**src/rtl/ams_crtc_pkg.sv**
```systemverilog
// Shared definitions for the simplified 6845-class CRTC: register map,
// vertical state encoding and the sync-width decode.
package ams_crtc_pkg;

   localparam int unsigned ADDR_W = 5;
   localparam int unsigned HCNT_W = 8;
   localparam int unsigned VCNT_W = 7;
   localparam int unsigned SW_W   = 4;

   // Register indices as seen through the address register
   localparam logic [ADDR_W-1:0] R_HTOT  = 5'd0;
   localparam logic [ADDR_W-1:0] R_HDISP = 5'd1;
   localparam logic [ADDR_W-1:0] R_HSPOS = 5'd2;
   localparam logic [ADDR_W-1:0] R_SYNCW = 5'd3;
   localparam logic [ADDR_W-1:0] R_VTOT  = 5'd4;
   localparam logic [ADDR_W-1:0] R_VADJ  = 5'd5;
   localparam logic [ADDR_W-1:0] R_VDISP = 5'd6;
   localparam logic [ADDR_W-1:0] R_VSPOS = 5'd7;
   localparam logic [ADDR_W-1:0] R_ILACE = 5'd8;
   localparam logic [ADDR_W-1:0] R_MAXRA = 5'd9;
   localparam logic [ADDR_W-1:0] R_SAHI  = 5'd12;
   localparam logic [ADDR_W-1:0] R_SALO  = 5'd13;

   typedef enum logic {
      V_ACTIVE = 1'b0,
      V_ADJUST = 1'b1
   } vstate_t;

   // A programmed width of 0 stands for the maximum of 16
   function automatic logic [SW_W:0] sync_width(input logic [SW_W-1:0] w);
      return (w == '0) ? 5'd16 : {1'b0, w};
   endfunction

endpackage

```
**src/rtl/sync_width_counter.sv**
```systemverilog
// Sync pulse stretcher: counts a programmed number of ticks after a start.
module sync_width_counter
   import ams_crtc_pkg::*;
(
   input  logic            i_clk,
   input  logic            i_rst,
   input  logic            i_tick,
   input  logic            i_start,
   input  logic [SW_W-1:0] i_width,
   output logic            o_active
);

   logic [SW_W-1:0] r_cnt;
   logic            r_active;

   // Start only when idle so a repeated start cannot stretch a running pulse
   always_ff @(posedge i_clk or posedge i_rst) begin
      if (i_rst) begin
         r_cnt    <= '0;
         r_active <= 1'b0;
      end else if (i_tick) begin
         if (i_start && !r_active) begin
            r_active <= 1'b1;
            r_cnt    <= SW_W'(sync_width(i_width) - 5'd1);
         end else if (r_active) begin
            if (r_cnt == '0) r_active <= 1'b0;
            else             r_cnt    <= r_cnt - SW_W'(1);
         end
      end
   end

   assign o_active = r_active;

endmodule

```
**src/rtl/crtc_6845_lite.sv**
```systemverilog
// Simplified 6845-class CRTC: H/V timing, sync, display enable and MA/RA.
module crtc_6845_lite
   import ams_crtc_pkg::*;
#(
   parameter int unsigned MA_W = 14,
   parameter int unsigned RA_W = 5
)(
   input  logic            i_clk_n,
   input  logic            i_reset,
   input  logic            i_cclk,
   input  logic            i_cs_n,
   input  logic            i_rs,
   input  logic            i_wr_n,
   input  logic [7:0]      i_d,
   output logic            o_hsync,
   output logic            o_vsync,
   output logic            o_dispen,
   output logic [MA_W-1:0] o_ma,
   output logic [RA_W-1:0] o_ra
);

   logic              r_wr_n_d, r_wr_pend, r_wr_rs;
   logic [7:0]        r_wr_d;
   logic [ADDR_W-1:0] r_addr;
   logic [7:0]        r_r0, r_r1, r_r2, r_r3, r_r13;
   logic [6:0]        r_r4, r_r6, r_r7;
   logic [4:0]        r_r5, r_r9;
   logic [5:0]        r_r12;

   logic [HCNT_W-1:0] r_hcnt, w_hcnt_nx;
   logic [VCNT_W-1:0] r_vcnt, w_vcnt_nx;
   logic [RA_W-1:0]   r_ra, w_ra_nx;
   logic [MA_W-1:0]   r_lstart, w_lstart_nx;
   vstate_t           r_vstate, w_vstate_nx;
   logic              w_eol, w_frame_end, w_row_end, w_wr_fall;
   logic              w_h_active, w_v_active, w_hs_start, w_vs_start;
   logic              r_hsync, r_vsync, r_dispen;
   logic [MA_W-1:0]   r_ma;
   logic [RA_W-1:0]   r_ra_out;

   assign w_wr_fall = r_wr_n_d & ~i_wr_n & ~i_cs_n;

   // Capture a CPU write on the WR_n falling edge; it commits one cycle later
   always_ff @(posedge i_clk_n or posedge i_reset) begin
      if (i_reset) begin
         r_wr_n_d  <= 1'b0;
         r_wr_pend <= 1'b0;
         r_wr_rs   <= 1'b0;
         r_wr_d    <= '0;
      end else begin
         r_wr_n_d  <= i_wr_n;
         r_wr_pend <= w_wr_fall;
         if (w_wr_fall) begin
            r_wr_rs <= i_rs;
            r_wr_d  <= i_d;
         end
      end
   end

   // Address register and timing register file
   always_ff @(posedge i_clk_n or posedge i_reset) begin
      if (i_reset) begin
         r_addr <= '0;
         r_r0 <= '0; r_r1 <= '0; r_r2 <= '0; r_r3 <= '0; r_r4 <= '0;
         r_r5 <= '0; r_r6 <= '0; r_r7 <= '0; r_r9 <= '0; r_r12 <= '0;
         r_r13 <= '0;
      end else if (r_wr_pend) begin
         if (!r_wr_rs) begin
            r_addr <= r_wr_d[4:0];
         end else begin
            case (r_addr)
               R_HTOT:  r_r0  <= r_wr_d;
               R_HDISP: r_r1  <= r_wr_d;
               R_HSPOS: r_r2  <= r_wr_d;
               R_SYNCW: r_r3  <= r_wr_d;
               R_VTOT:  r_r4  <= r_wr_d[6:0];
               R_VADJ:  r_r5  <= r_wr_d[4:0];
               R_VDISP: r_r6  <= r_wr_d[6:0];
               R_VSPOS: r_r7  <= r_wr_d[6:0];
               R_ILACE: ;
               R_MAXRA: r_r9  <= r_wr_d[4:0];
               R_SAHI:  r_r12 <= r_wr_d[5:0];
               R_SALO:  r_r13 <= r_wr_d;
               default: ;
            endcase
         end
      end
   end

   // Horizontal character counter; a total below HCNT lets it free-run to the wrap
   assign w_eol     = i_cclk && (r_hcnt == r_r0);
   assign w_hcnt_nx = w_eol ? '0 : r_hcnt + HCNT_W'(1);

   always_ff @(posedge i_clk_n or posedge i_reset) begin
      if (i_reset)     r_hcnt <= '0;
      else if (i_cclk) r_hcnt <= w_hcnt_nx;
   end

   // Vertical FSM state register and line/row counters
   always_ff @(posedge i_clk_n or posedge i_reset) begin
      if (i_reset) begin
         r_vstate <= V_ACTIVE;
         r_vcnt   <= '0;
         r_ra     <= '0;
         r_lstart <= '0;
      end else begin
         r_vstate <= w_vstate_nx;
         r_vcnt   <= w_vcnt_nx;
         r_ra     <= w_ra_nx;
         r_lstart <= w_lstart_nx;
      end
   end

   // Vertical next-state: raster/row stepping, adjust lines and line start address
   always_comb begin
      w_vstate_nx = r_vstate;
      w_vcnt_nx   = r_vcnt;
      w_ra_nx     = r_ra;
      w_lstart_nx = r_lstart;
      w_frame_end = 1'b0;
      w_row_end   = 1'b0;
      if (w_eol) begin
         case (r_vstate)
            V_ACTIVE: begin
               if (r_ra == RA_W'(r_r9)) begin
                  w_row_end = 1'b1;
                  w_ra_nx   = '0;
                  if (r_vcnt == r_r4) begin
                     if (r_r5 == '0) w_frame_end = 1'b1;
                     else            w_vstate_nx = V_ADJUST;
                  end else begin
                     w_vcnt_nx = r_vcnt + VCNT_W'(1);
                  end
               end else begin
                  w_ra_nx = r_ra + RA_W'(1);
               end
            end
            V_ADJUST: begin
               if (r_ra == RA_W'(r_r5 - 5'd1)) begin
                  w_frame_end = 1'b1;
                  w_vstate_nx = V_ACTIVE;
               end else begin
                  w_ra_nx = r_ra + RA_W'(1);
               end
            end
            default: w_vstate_nx = V_ACTIVE;
         endcase
         if (w_frame_end) begin
            w_vcnt_nx   = '0;
            w_ra_nx     = '0;
            w_lstart_nx = MA_W'({r_r12, r_r13});
         end else if (w_row_end) begin
            w_lstart_nx = MA_W'(r_lstart + MA_W'(r_r1));
         end
      end
   end

   // Sync starts are keyed on the counter values being loaded so the pulses
   // line up with the display-enable derived from the same counters
   assign w_hs_start = (w_hcnt_nx == r_r2);
   assign w_vs_start = (w_vstate_nx == V_ACTIVE) && (w_ra_nx == '0) && (w_vcnt_nx == r_r7);

   sync_width_counter u_hsync_w (
      .i_clk    (i_clk_n),
      .i_rst    (i_reset),
      .i_tick   (i_cclk),
      .i_start  (w_hs_start),
      .i_width  (r_r3[3:0]),
      .o_active (w_h_active)
   );

   sync_width_counter u_vsync_w (
      .i_clk    (i_clk_n),
      .i_rst    (i_reset),
      .i_tick   (w_eol),
      .i_start  (w_vs_start),
      .i_width  (r_r3[7:4]),
      .o_active (w_v_active)
   );

   // Output register stage: every pin changes on the same edge
   always_ff @(posedge i_clk_n or posedge i_reset) begin
      if (i_reset) begin
         r_hsync  <= 1'b0;
         r_vsync  <= 1'b0;
         r_dispen <= 1'b0;
         r_ma     <= '0;
         r_ra_out <= '0;
      end else begin
         r_hsync  <= w_h_active;
         r_vsync  <= w_v_active;
         r_dispen <= (r_hcnt < r_r1) && (r_vcnt < r_r6) && (r_vstate == V_ACTIVE);
         r_ma     <= MA_W'(r_lstart + MA_W'(r_hcnt));
         r_ra_out <= r_ra;
      end
   end

   assign o_hsync  = r_hsync;
   assign o_vsync  = r_vsync;
   assign o_dispen = r_dispen;
   assign o_ma     = r_ma;
   assign o_ra     = r_ra_out;

endmodule

```
**config.mk**
```make
export PLATFORM = ihp-sg13g2
export DESIGN_NAME = crtc_6845_lite
export DESIGN_NICKNAME = d
export VERILOG_FILES = /design/src/rtl/ams_crtc_pkg.sv /design/src/rtl/sync_width_counter.sv /design/src/rtl/crtc_6845_lite.sv
export SDC_FILE = /design/constraint.sdc
export NUM_CORES = 1
export LEC_CHECK = 0
export ABC_AREA = 1
export BUFFER_PORTS_ARGS = -buffer_cell sg13g2_buf_2
export CAP_MARGIN = 10
export CORE_ASPECT_RATIO = 0.6
export CORE_MARGIN = 20
export CORE_UTILIZATION = 50
export CTS_CLUSTER_SIZE = 4
export DETAILED_ROUTE_END_ITERATION = 12
export GPL_ROUTABILITY_DRIVEN = 0
export PLACE_DENSITY = 0.72
export RECOVER_POWER = 50
export REMOVE_ABC_BUFFERS = 1
export SKIP_CTS_REPAIR_TIMING = 1
export SLEW_MARGIN = 10
export SYNTH_ARGS = -nofsm -noshare
export SYNTH_HDL_FRONTEND = slang
export SYNTH_SLANG_ARGS = --single-unit
```
**constraint.sdc**
```tcl
create_clock -name i_clk_n -period 2.8 [get_ports i_clk_n]
set_input_delay 0.14 -clock i_clk_n [delete_from_list [all_inputs] [get_ports i_clk_n]]
set_output_delay 0.14 -clock i_clk_n [all_outputs]
set_load 0.02 [all_outputs]
```
==> out/qor.csv, run 1 <==
metric,value,unit
Overflow after GRT,0,
Tapcells,0,
Worst Setup End Kind,flop,
WP data required,3.05,ns
placed instance area,15600,sq um
H-tree depth,5,
Mapped Cells,1029,
CP Buf/Inv Count,0,
max-fanout violation count,1,
clk buf depth,3,
Synth Area per Inst,14.8,sq um
Post-Syn Area,15200,sq um
Syn-to-layout area delta,13.3,%
routed len/inst,25.1,um
DR pass1 iterations,4,
fin nets,1161,
die width,265,um
CTS buffer count,49,
port bufs,35,
Crit Path Max Fanout,8,
first-pass GRT wire length,44.8,mm
failing checks,max-fanout violations,
Synth Register Bits,160,
pwr dens,440,nW/um^2
Total Routing Usage GR,8.21,%
largest family of logic cells by synthesized area,simple AND/OR/NAND/NOR gates,
relative slew slack,75.4,%
Rows,35,
Syn. warnings,1,
Synth cell types,33,
CP startpoint kind,flop,
"Hold Vio Cnt, Final",0,
P_leak,0.887,uW
CP top delay family,simple AND/OR/NAND/NOR gates,
final hold slack,0.0298,ns
endpoints failing setup,0,
post-route antenna net violation count,0,
dpl hpwl,21.8,mm
DIE AREA,46400,sq um
Post-Route WL,28.7,mm
RSZ-0062 raised after global routing,no,
post-synthesis compound-gate area fraction,11.8,%
critical-path cell list,"xnor2_1, nand2_1, nor3_2, nand2_1, nor2_2, nand2_2, nor3_2, nand2_2, nand2_1, nand3_1, xnor2_1, nor2_1, nand2_1, nor2_2, a21oi_1, nor2_2, nand3_1, nand2_1",
outcome,"complete, but fails checks",
Die Y-Extent,175,um
root buf cell,buf_8,
DR DRC count,0,
initial DRC count,284,
Crit Path Class,reg2reg,
CTS tree,built,
max-cap violations,0,
top_reg_cell synth,dfrbpq_1,
# IOs,36,
Via density,6.07,
Hold/Removal Path Class,in2reg,
"Clk Latency, worst-skew pair",0.37,ns
XOR/XNOR share of the synthesized area,4.97,%
diode count,0,
Crit-path slowest cell,dfrbpq_1,
maximum vdd ir drop,7.98,mV
mux contribution to synthesized area,0.119,%
clock sinks,160,
Critical Path Max Stage Delay,0.28,ns
Final Critical Period,2.51,ns
"Reg clk slew, reported paths",0.03,ns
share of cells above drive strength 1,7.95,%
initial antenna violation count,0,
Worst-Margin Slew,0.616,ns
core area,29700,sq um
post-synthesis simple-gate area fraction,24.1,%
"most used cell, CP",nand2_1,
"Design Area, Final",17200,sq um
Layout Skew,0.00863,ns
Initial Util,51.1,%
"Slew Viols, Final",0,
Max Freq,398,MHz
fin crit share,89.7,%
vias in the first global route,7150,
sequential area share after synthesis,51.6,%
CP arrival,2.76,ns
largest net degree at the start of global routing,17,
total number of vias,6945,
power by group:
group / switching, uW / internal (uW) / total (uW)
clock network: 770 / 1690 / 2460
logic: 833 / 492 / 1330
registers: 201 / 3590 / 3790
cells in the mapped netlist (10+ instances only):
cell type  instances  area, sq um
nand4_1           10          109
nor3_1            13          118
nand2_1          233         1690
o21ai_1          126         1140
xor2_1            16          232
a22oi_1           15          163
nor2_1            88          639
xnor2_1           36          523
nand3_1           54          490
dfrbpq_1         160         7840
a21oi_1           39          354
nand2b_1          19          172
buf_1             35          254
inv_1            113          615
state kept, by name (all words and copies together), names as in the netlist, 4 cells and up:
register / cells
o_ma: 14
r_lstart: 14
r_hcnt: 8
r_r0: 8
r_r13: 8
r_r1: 8
r_r2: 8
r_r3: 8
r_wr_d: 8
r_r4: 7
r_r6: 7
r_r7: 7
r_vcnt: 7
r_r12: 6
o_ra: 5
r_addr: 5
r_r5: 5
r_r9: 5
r_ra: 5
u_hsync_w.r_cnt: 4
u_vsync_w.r_cnt: 4
cells in the final DEF, fill, tap and decap left out, drive strengths merged:
cell           n
nor2b          9
a221oi         2
and2           2
nand4         10
buf          154
nand3b         2
a21o           7
nor4           9
dfrbpq       160
a21oi         40
inv          120
and3           1
nand2        239
nand2b        19
nor3          16
mux2           1
nor2          96
o21ai        126
a22oi         15
xor2          16
xnor2         36
nand3         54
dlygate4sd3   11
worst reg2reg max path, delay by kind of cell (launching register included):
family | cells | stage delay, ns
xor gates and xnor gates | 2 | 0.27
AOI/OAI and AO/OA | 1 | 0.09
and+or+nand+nor | 15 | 1.77
DFF | 1 | 0.28
layout make-up:
cell class	instances	area (sq um)
flip-flops and latches	160	7840
repair buffers	116	974
clock buffers	49	1500
multi-input cells	700	6240
fillers	1579	12500
inverters	120	673
metal layers:
metal / wire, um / up-vias / GRT usage, %
Metal3: 15400 / 116 / 16.5
Metal1: - / 3659 / -
Metal2: 12800 / 3151 / 15.9
Metal5: 238 / - / 0.210
Metal4: 356 / 19 / 0.0186
worst paths after layout:
check | slack [ns] | startpoint | cells past startpoint | to
worst max-delay path | 0.29 | r_ra[0] | 18 | u_vsync_w.r_cnt[3]
worst min-delay path | 0.03 | i_cs_n | 4 | r_wr_d[3]
worst max register to register | 0.29 | r_ra[0] | 18 | u_vsync_w.r_cnt[3]
worst min register to register | 0.25 | r_ra[3] | 0 | o_ra[3]
max in group asynchronous | 1.89 | i_reset | 5 | r_r7[0]
min in group asynchronous | 0.29 | i_reset | 3 | r_r0[7]
through the flow:
stage / util [%] / cells / power, uW / setup slack, ns / TNS (ns)
2_1_floorplan: - / 980 / 4720 / -0.271 / -43.34
3_3_place_gp: 52.4 / 1083 / 5090 / 0.409 / 0
3_5_place_dp: 52.4 / 1083 / 5110 / 0.288 / 0
4_1_cts: 57.4 / 1132 / 7580 / 0.241 / 0
5_1_grt: 58.0 / 1145 / 7880 / 0.108 / 0
6_report: 58.0 / 1145 / 7580 / 0.289 / 0
logic make-up (layout without fill, tap and decap cells):
logic type	after synthesis	in the layout
DFF	160	160
xor gates and xnor gates	52	52
buffers and inverters	169	285
muxes	1	1
AOI/OAI and AO/OA	190	190
and+or+nand+nor	457	457
Note: power is estimated with default switching activity, not from simulation.
==> inputs of run 2 (changes only) <==
ABC_AREA = not set   (was 1)
PLACE_DENSITY = 0.71   (was 0.72)
==> run 2 against run 1 <==
Against the previous run: the flow still finishes with violations (max-fanout violations); area after synthesis is 4.8% higher; critical path depth is 7 lower; fmax is 3.8% higher; via count is 3.9% lower; sequential share of layout area is 0.98 points lower; sequential power is 5.5% higher; clock skew is 0.0012 ns lower; wire length is 1.9% higher; register-to-register slack better by 0.09 ns; critical path type unchanged; largest cell class unchanged.
==> out/qor.csv, run 2 <==
metric,value,unit,change
initial DRC count,303,,was 284
clock sinks,160,,unchanged
CTS tree,built,,unchanged
synth top area cells,"dfrbpq_1 49%, mux2_1 9.9%, o21ai_1 4.6%",,"was dfrbpq_1 52%, nand2_1 11%, o21ai_1 7.5%"
endpoints failing setup,0,,unchanged
WP data required,3.04,ns,was 3.05 ns
synth cell count leaders,"160 x dfrbpq_1, 87 x mux2_1, 81 x o21ai_1, 68 x nand2_1, 50 x nor2_1",,"was 233 x nand2_1, 160 x dfrbpq_1, 126 x o21ai_1, 113 x inv_1, 88 x nor2_1"
HP Start,i_cclk,,was i_cs_n
most frequent cell after synthesis,dfrbpq_1,,was nand2_1
first-pass GRT wire length,45.8,mm,was 44.8 mm
dpl hpwl,21.7,mm,was 21.8 mm
die width,270,um,was 265 um
fin nets,1012,,was 1161
"Slew Viols, Final",0,,unchanged
Mapped Cells,910,,was 1029
Layout Skew,0.00738,ns,was 0.00863 ns
total number of vias,6674,,was 6945
fin crit share,86.4,%,was 89.7%
Post-Route WL,29.3,mm,was 28.7 mm
relative slew slack,71.6,%,was 75.4%
fillers,1566,,was 1579
Crit Path Class,reg2reg,,unchanged
CP arrival,2.66,ns,was 2.76 ns
Hold EP,u_hsync_w.r_cnt[2],,was r_wr_d[3]
Post-Syn Area,15900,sq um,was 15200 sq um
DR pass1 iterations,4,,unchanged
CP Buf/Inv Count,1,,was 0
pwr dens,458,nW/um^2,was 440 nW/um^2
area of the multi-input gates,7060,sq um,was 6240 sq um
root buf cell,buf_8,,unchanged
Worst Setup End Kind,flop,,unchanged
CTS buffer count,49,,unchanged
worst hold stages,3,,was 4
DIE AREA,48200,sq um,was 46400 sq um
CP startpoint kind,flop,,unchanged
Crit Path Max Fanout,8,,unchanged
core area,30400,sq um,was 29700 sq um
RSZ-0062 raised after global routing,no,,unchanged
Post-Place Cells,937,,was 1083
# IOs,36,,unchanged
reg2reg end,u_vsync_w.r_cnt[1],,was u_vsync_w.r_cnt[3]
clk buf depth,3,,unchanged
Synth cell types,34,,was 33
"Reg clk slew, reported paths",0.03,ns,about the same
outcome,"complete, but fails checks",,unchanged
top_reg_cell synth,dfrbpq_1,,unchanged
Overflow after GRT,0,,unchanged
most frequent cells in the layout,"160 x dfrbpq_1, 97 x buf_1, 87 x mux2_1",,"was 233 x nand2_1, 160 x dfrbpq_1, 126 x o21ai_1"
largest net degree at the start of global routing,17,,unchanged
routed len/inst,29.4,um,was 25.1 um
Syn-to-layout area delta,10.5,%,was 13.3%
cell taking the most area after synthesis,dfrbpq_1,,unchanged
Rows,35,,unchanged
max-cap violations,0,,unchanged
DR DRC count,0,,unchanged
Hold/Removal Path Class,in2reg,,unchanged
share of cells above drive strength 1,7.33,%,was 7.95%
Final Critical Period,2.42,ns,was 2.51 ns
Die Y-Extent,178,um,was 175 um
reg2reg path depth,11,,was 18
R2R Path Start,r_vcnt[2],,was r_ra[0]
failing checks,max-fanout violations,,unchanged
Total Routing Usage GR,8.06,%,was 8.21%
Yosys top cell area share,49.2,%,was 51.6%
final hold slack,0.0304,ns,was 0.0298 ns
critical-path cell list,"xnor2_1, nand4_1, o21ai_1, nor2_1, a22oi_1, nand4_1, nor4_1, nand3_1, buf_1, a22oi_1, nand3_1",,"was xnor2_1, nand2_1, nor3_2, nand2_1, nor2_2, nand2_2, nor3_2, nand2_2, nand2_1, nand3_1, xnor2_1, nor2_1, nand2_1, nor2_2, a21oi_1, nor2_2, nand3_1, nand2_1"
setup TNS,0,ns,unchanged
Via density,6.70,,was 6.07
sequential area share after synthesis,49.2,%,was 51.6%
post-route antenna net violation count,0,,unchanged
Crit-path slowest cell,o21ai_1,,was dfrbpq_1
worst reg-to-reg setup slack,0.38,ns,was 0.29 ns
"most common cell after layout, fill and taps aside",dfrbpq_1,,was nand2_1
Max Freq,413,MHz,was 398 MHz
"Clk Latency, worst-skew pair",0.37,ns,about the same
port bufs,35,,unchanged
fin cells,996,,was 1145
diode count,0,,unchanged
H-tree depth,5,,unchanged
Syn. warnings,1,,unchanged
maximum vdd ir drop,7.54,mV,was 7.98 mV
Critical Path Max Stage Delay,0.43,ns,was 0.28 ns
Initial Util,52.4,%,was 51.1%
P_leak,0.914,uW,was 0.887 uW
max-fanout violation count,1,,unchanged
Synth Register Bits,160,,unchanged
CP top delay family,simple AND/OR/NAND/NOR gates,,unchanged
vias in the first global route,7023,,was 7150
Synth Area per Inst,17.5,sq um,was 14.8 sq um
initial antenna violation count,0,,unchanged
"Hold Vio Cnt, Final",0,,unchanged
Worst-Margin Slew,0.711,ns,was 0.616 ns
Reg area,7840,sq um,unchanged
Tapcells,0,,unchanged
[run 2: worst reg2reg max path: stages, from the launching register on]
cell	delay [ns]
dfrbpq_1	0.26
xnor2_1	0.14
nand4_1	0.23
o21ai_1	0.43
nor2_1	0.24
a22oi_1	0.13
nand4_1	0.18
nor4_1	0.15
nand3_1	0.15
buf_1	0.17
a22oi_1	0.11
nand3_1	0.10
[run 2: worst max-delay path by stage]
stage / from / to / slack, ns / depth (start not counted)
6_report: r_vcnt[2] / u_vsync_w.r_cnt[1] / 0.38 / 11
5_1_grt: r_vcnt[2] / u_vsync_w.r_cnt[1] / 0.15 / 11
4_1_cts: r_vcnt[2] / u_vsync_w.r_cnt[1] / 0.47 / 11
3_5_place_dp: r_vcnt[2] / u_vsync_w.r_cnt[1] / 0.49 / 11
3_3_place_gp: r_vcnt[2] / u_vsync_w.r_cnt[1] / 0.55 / 11
2_1_floorplan: i_reset / o_dispen / -0.27 / 1
[run 2: report_power, final]
group	total, uW	switching, uW	internal (uW)
sequential	4000	287	3710
combinational	1610	891	716
clock	2450	761	1690
[run 2: through the flow]
stage / util [%] / instance area [sq um] / total power [uW] / setup slack, ns
after global placement: 52.5 / 16000 / 5560 / 0.552
after global routing: 57.9 / 17600 / 8350 / 0.148
after CTS: 57.5 / 17500 / 8060 / 0.468
final: 57.9 / 17600 / 8060 / 0.380
after detailed placement: 52.5 / 16000 / 5600 / 0.491
after floorplan: - / 15100 / 5120 / -0.271
[run 2: cells by family (layout without fill, tap and decap cells)]
group           count (synthesis)  after routing  synth area share, %
compound gates                171            171                 10.9
simple gates                  299            299                 17.2
buf+inv                       124            210                 6.51
mux                            87             87                 9.91
xor+xnor                       69             69                 6.29
flops                         160            160                 49.2
[run 2: layout make-up]
cell class	instances	area share, %
sequential	160	44.5
clock buffer	49	8.54
timing repair buffer	119	5.54
multi-input combinational	626	40.1
inverter	42	1.31
[run 2: per-layer routing]
| metal | vias to the layer above | global-route usage [%] | wire, um |
|---|---|---|---|
| Metal4 | 4 | 0 | 408 |
| Metal5 | - | 0 | 68 |
| Metal2 | 3115 | 16.5 | 13100 |
| Metal3 | 115 | 15.7 | 15700 |
| Metal1 | 3440 | - | - |
==> inputs of run 3 (changes only) <==
PLACE_DENSITY = 0.69   (was 0.71)
SLEW_MARGIN = 20   (was 10)
clock period = 2.6 ns   (was 2.8 ns; I/O delays follow)
==> run 3 against run 2 <==
Against the previous run: the run still ends with max-fanout violations unresolved; wire length rose by 2.1%; sequential power is 7.5% higher; first-iteration DRC count down 30%; clock power rose by 8.6%; non-clock buffer count rose by 8; die area stayed put.
==> out/qor.csv, run 3 (synthesis results as in run 2) <==
metric,value,unit,change
core area,30400,sq um,unchanged
"Slew Viols, Final",0,,unchanged
share of cells above drive strength 1,7.37,%,was 7.33%
fin crit share,87.5,%,was 86.4%
Worst Setup End Kind,flop,,unchanged
max-fanout violation count,1,,unchanged
area of the multi-input gates,7060,sq um,unchanged
CTS tree,built,,unchanged
Worst-Margin Slew,0.707,ns,was 0.711 ns
Die Y-Extent,178,um,unchanged
diode count,0,,unchanged
Reg area,7840,sq um,unchanged
WP data required,2.85,ns,was 3.04 ns
routed len/inst,29.8,um,was 29.4 um
first-pass GRT wire length,46.9,mm,was 45.8 mm
Initial Util,52.4,%,unchanged
CTS buffer count,49,,unchanged
endpoints failing setup,0,,unchanged
most frequent cells in the layout,"160 x dfrbpq_1, 103 x buf_1, 87 x mux2_1",,"was 160 x dfrbpq_1, 97 x buf_1, 87 x mux2_1"
clock sinks,160,,unchanged
Total Routing Usage GR,8.29,%,was 8.06%
Final Core Density,58.1,%,was 57.9%
Metal2 Track Usage GR,17.3,%,was 16.5%
fillers,1548,,was 1566
"Reg clk slew, reported paths",0.03,ns,about the same
Via density,6.69,,was 6.70
reg2reg path depth,12,,was 11
largest net degree at the start of global routing,17,,unchanged
Max Freq,440,MHz,was 413 MHz
P_leak,0.916,uW,was 0.914 uW
Rows,35,,unchanged
# IOs,36,,unchanged
dpl hpwl,22.1,mm,was 21.7 mm
"Hold Vio Cnt, Final",0,,unchanged
DR DRC count,0,,unchanged
Crit Path Max Fanout,8,,unchanged
failing checks,max-fanout violations,,unchanged
Overflow after GRT,0,,unchanged
Layout Skew,0.0126,ns,was 0.00738 ns
die width,270,um,unchanged
port bufs,35,,unchanged
CP startpoint kind,flop,,unchanged
fin nets,1020,,was 1012
Tapcells,0,,unchanged
Post-Route WL,29.9,mm,was 29.3 mm
pwr dens,492,nW/um^2,was 458 nW/um^2
vias in the first global route,7105,,was 7023
DR pass1 iterations,4,,unchanged
grt Metal3 use,16.0,%,was 15.7%
Syn-to-layout area delta,10.9,%,was 10.5%
root buf cell,buf_8,,unchanged
total number of vias,6714,,was 6674
post-route antenna net violation count,0,,unchanged
max-cap violations,0,,unchanged
"Clk Latency, worst-skew pair",0.37,ns,about the same
relative slew slack,71.8,%,was 71.6%
grt peak-use layer,Metal2,,unchanged
outcome,"complete, but fails checks",,unchanged
initial DRC count,213,,was 303
"most common cell after layout, fill and taps aside",dfrbpq_1,,unchanged
Crit Path Class,reg2reg,,unchanged
initial antenna violation count,0,,unchanged
Final Critical Period,2.27,ns,was 2.42 ns
RSZ-0062 raised after global routing,no,,unchanged
worst hold stages,3,,unchanged
Hold/Removal Path Class,in2reg,,unchanged
CP arrival,2.53,ns,was 2.66 ns
DIE AREA,48200,sq um,unchanged
GR Util Metal4,0,%,unchanged
H-tree depth,5,,unchanged
worst reg-to-reg setup slack,0.33,ns,was 0.38 ns
setup TNS,0,ns,unchanged
clk buf depth,3,,unchanged
maximum vdd ir drop,6.00,mV,was 7.54 mV
## run 3: cell types whose count changed in the layout (fill, tap and decap cells not counted)
cell,change
dlygate4sd3_1,+1
buf_1,+6
buf_2,+1
## run 3: power by group
group	total, uW	internal (uW)	switching, uW
Clock	2660	1820	837
Combinational	1730	774	952
Sequential	4300	3990	309
Total	8690	6590	2100
## run 3: worst paths after layout
check	start	end
worst min-delay path	i_cs_n	r_wr_d[0]
max in group asynchronous	i_reset	r_vcnt[4]
worst max-delay path	r_hcnt[7]	u_vsync_w.r_cnt[1]
worst min register to register	r_ra[1]	o_ra[1]
min in group asynchronous	i_reset	r_wr_d[1]
worst max register to register	r_hcnt[7]	u_vsync_w.r_cnt[1]
## run 3: final cells by class
cell class	instances	share of cell area, %
clock buffers	49	8.51
inverters	42	1.30
multi-input cells	626	39.9
flip-flops and latches	160	44.3
repair buffers	127	5.91
## run 3: worst max-delay path, cell delays in order, from the launching register on
cell and delay (ns):
dfrbpq_1 0.25, xnor2_1 0.18, and4_1 0.23, nand4_1 0.11, buf_1 0.20, nor4_2 0.16, xnor2_1 0.15, a21o_1 0.15
nor4_1 0.15, nand3_1 0.24, buf_1 0.16, or3_1 0.15, nand3_1 0.04
## run 3: per-stage QoR
stage / setup slack [ns] / cell area [sq um] / instances / power (uW) / hold WS (ns)
2_1_floorplan: -0.461 / 15100 / 828 / 5510 / 0.162
3_3_place_gp: 0.400 / 16000 / 942 / 6000 / 0.228
3_5_place_dp: 0.242 / 16000 / 942 / 6030 / 0.231
4_1_cts: 0.206 / 17500 / 991 / 8700 / -0.166
5_1_grt: 0.0775 / 17700 / 1004 / 9030 / 0.0644
6_report: 0.326 / 17700 / 1004 / 8690 / 0.0805
## run 3: metal layers
layer	part of all wire (%)	wire [um]
Metal5	0.037	11
Metal4	2.3	688
Metal3	53	15900
Metal2	44	13300
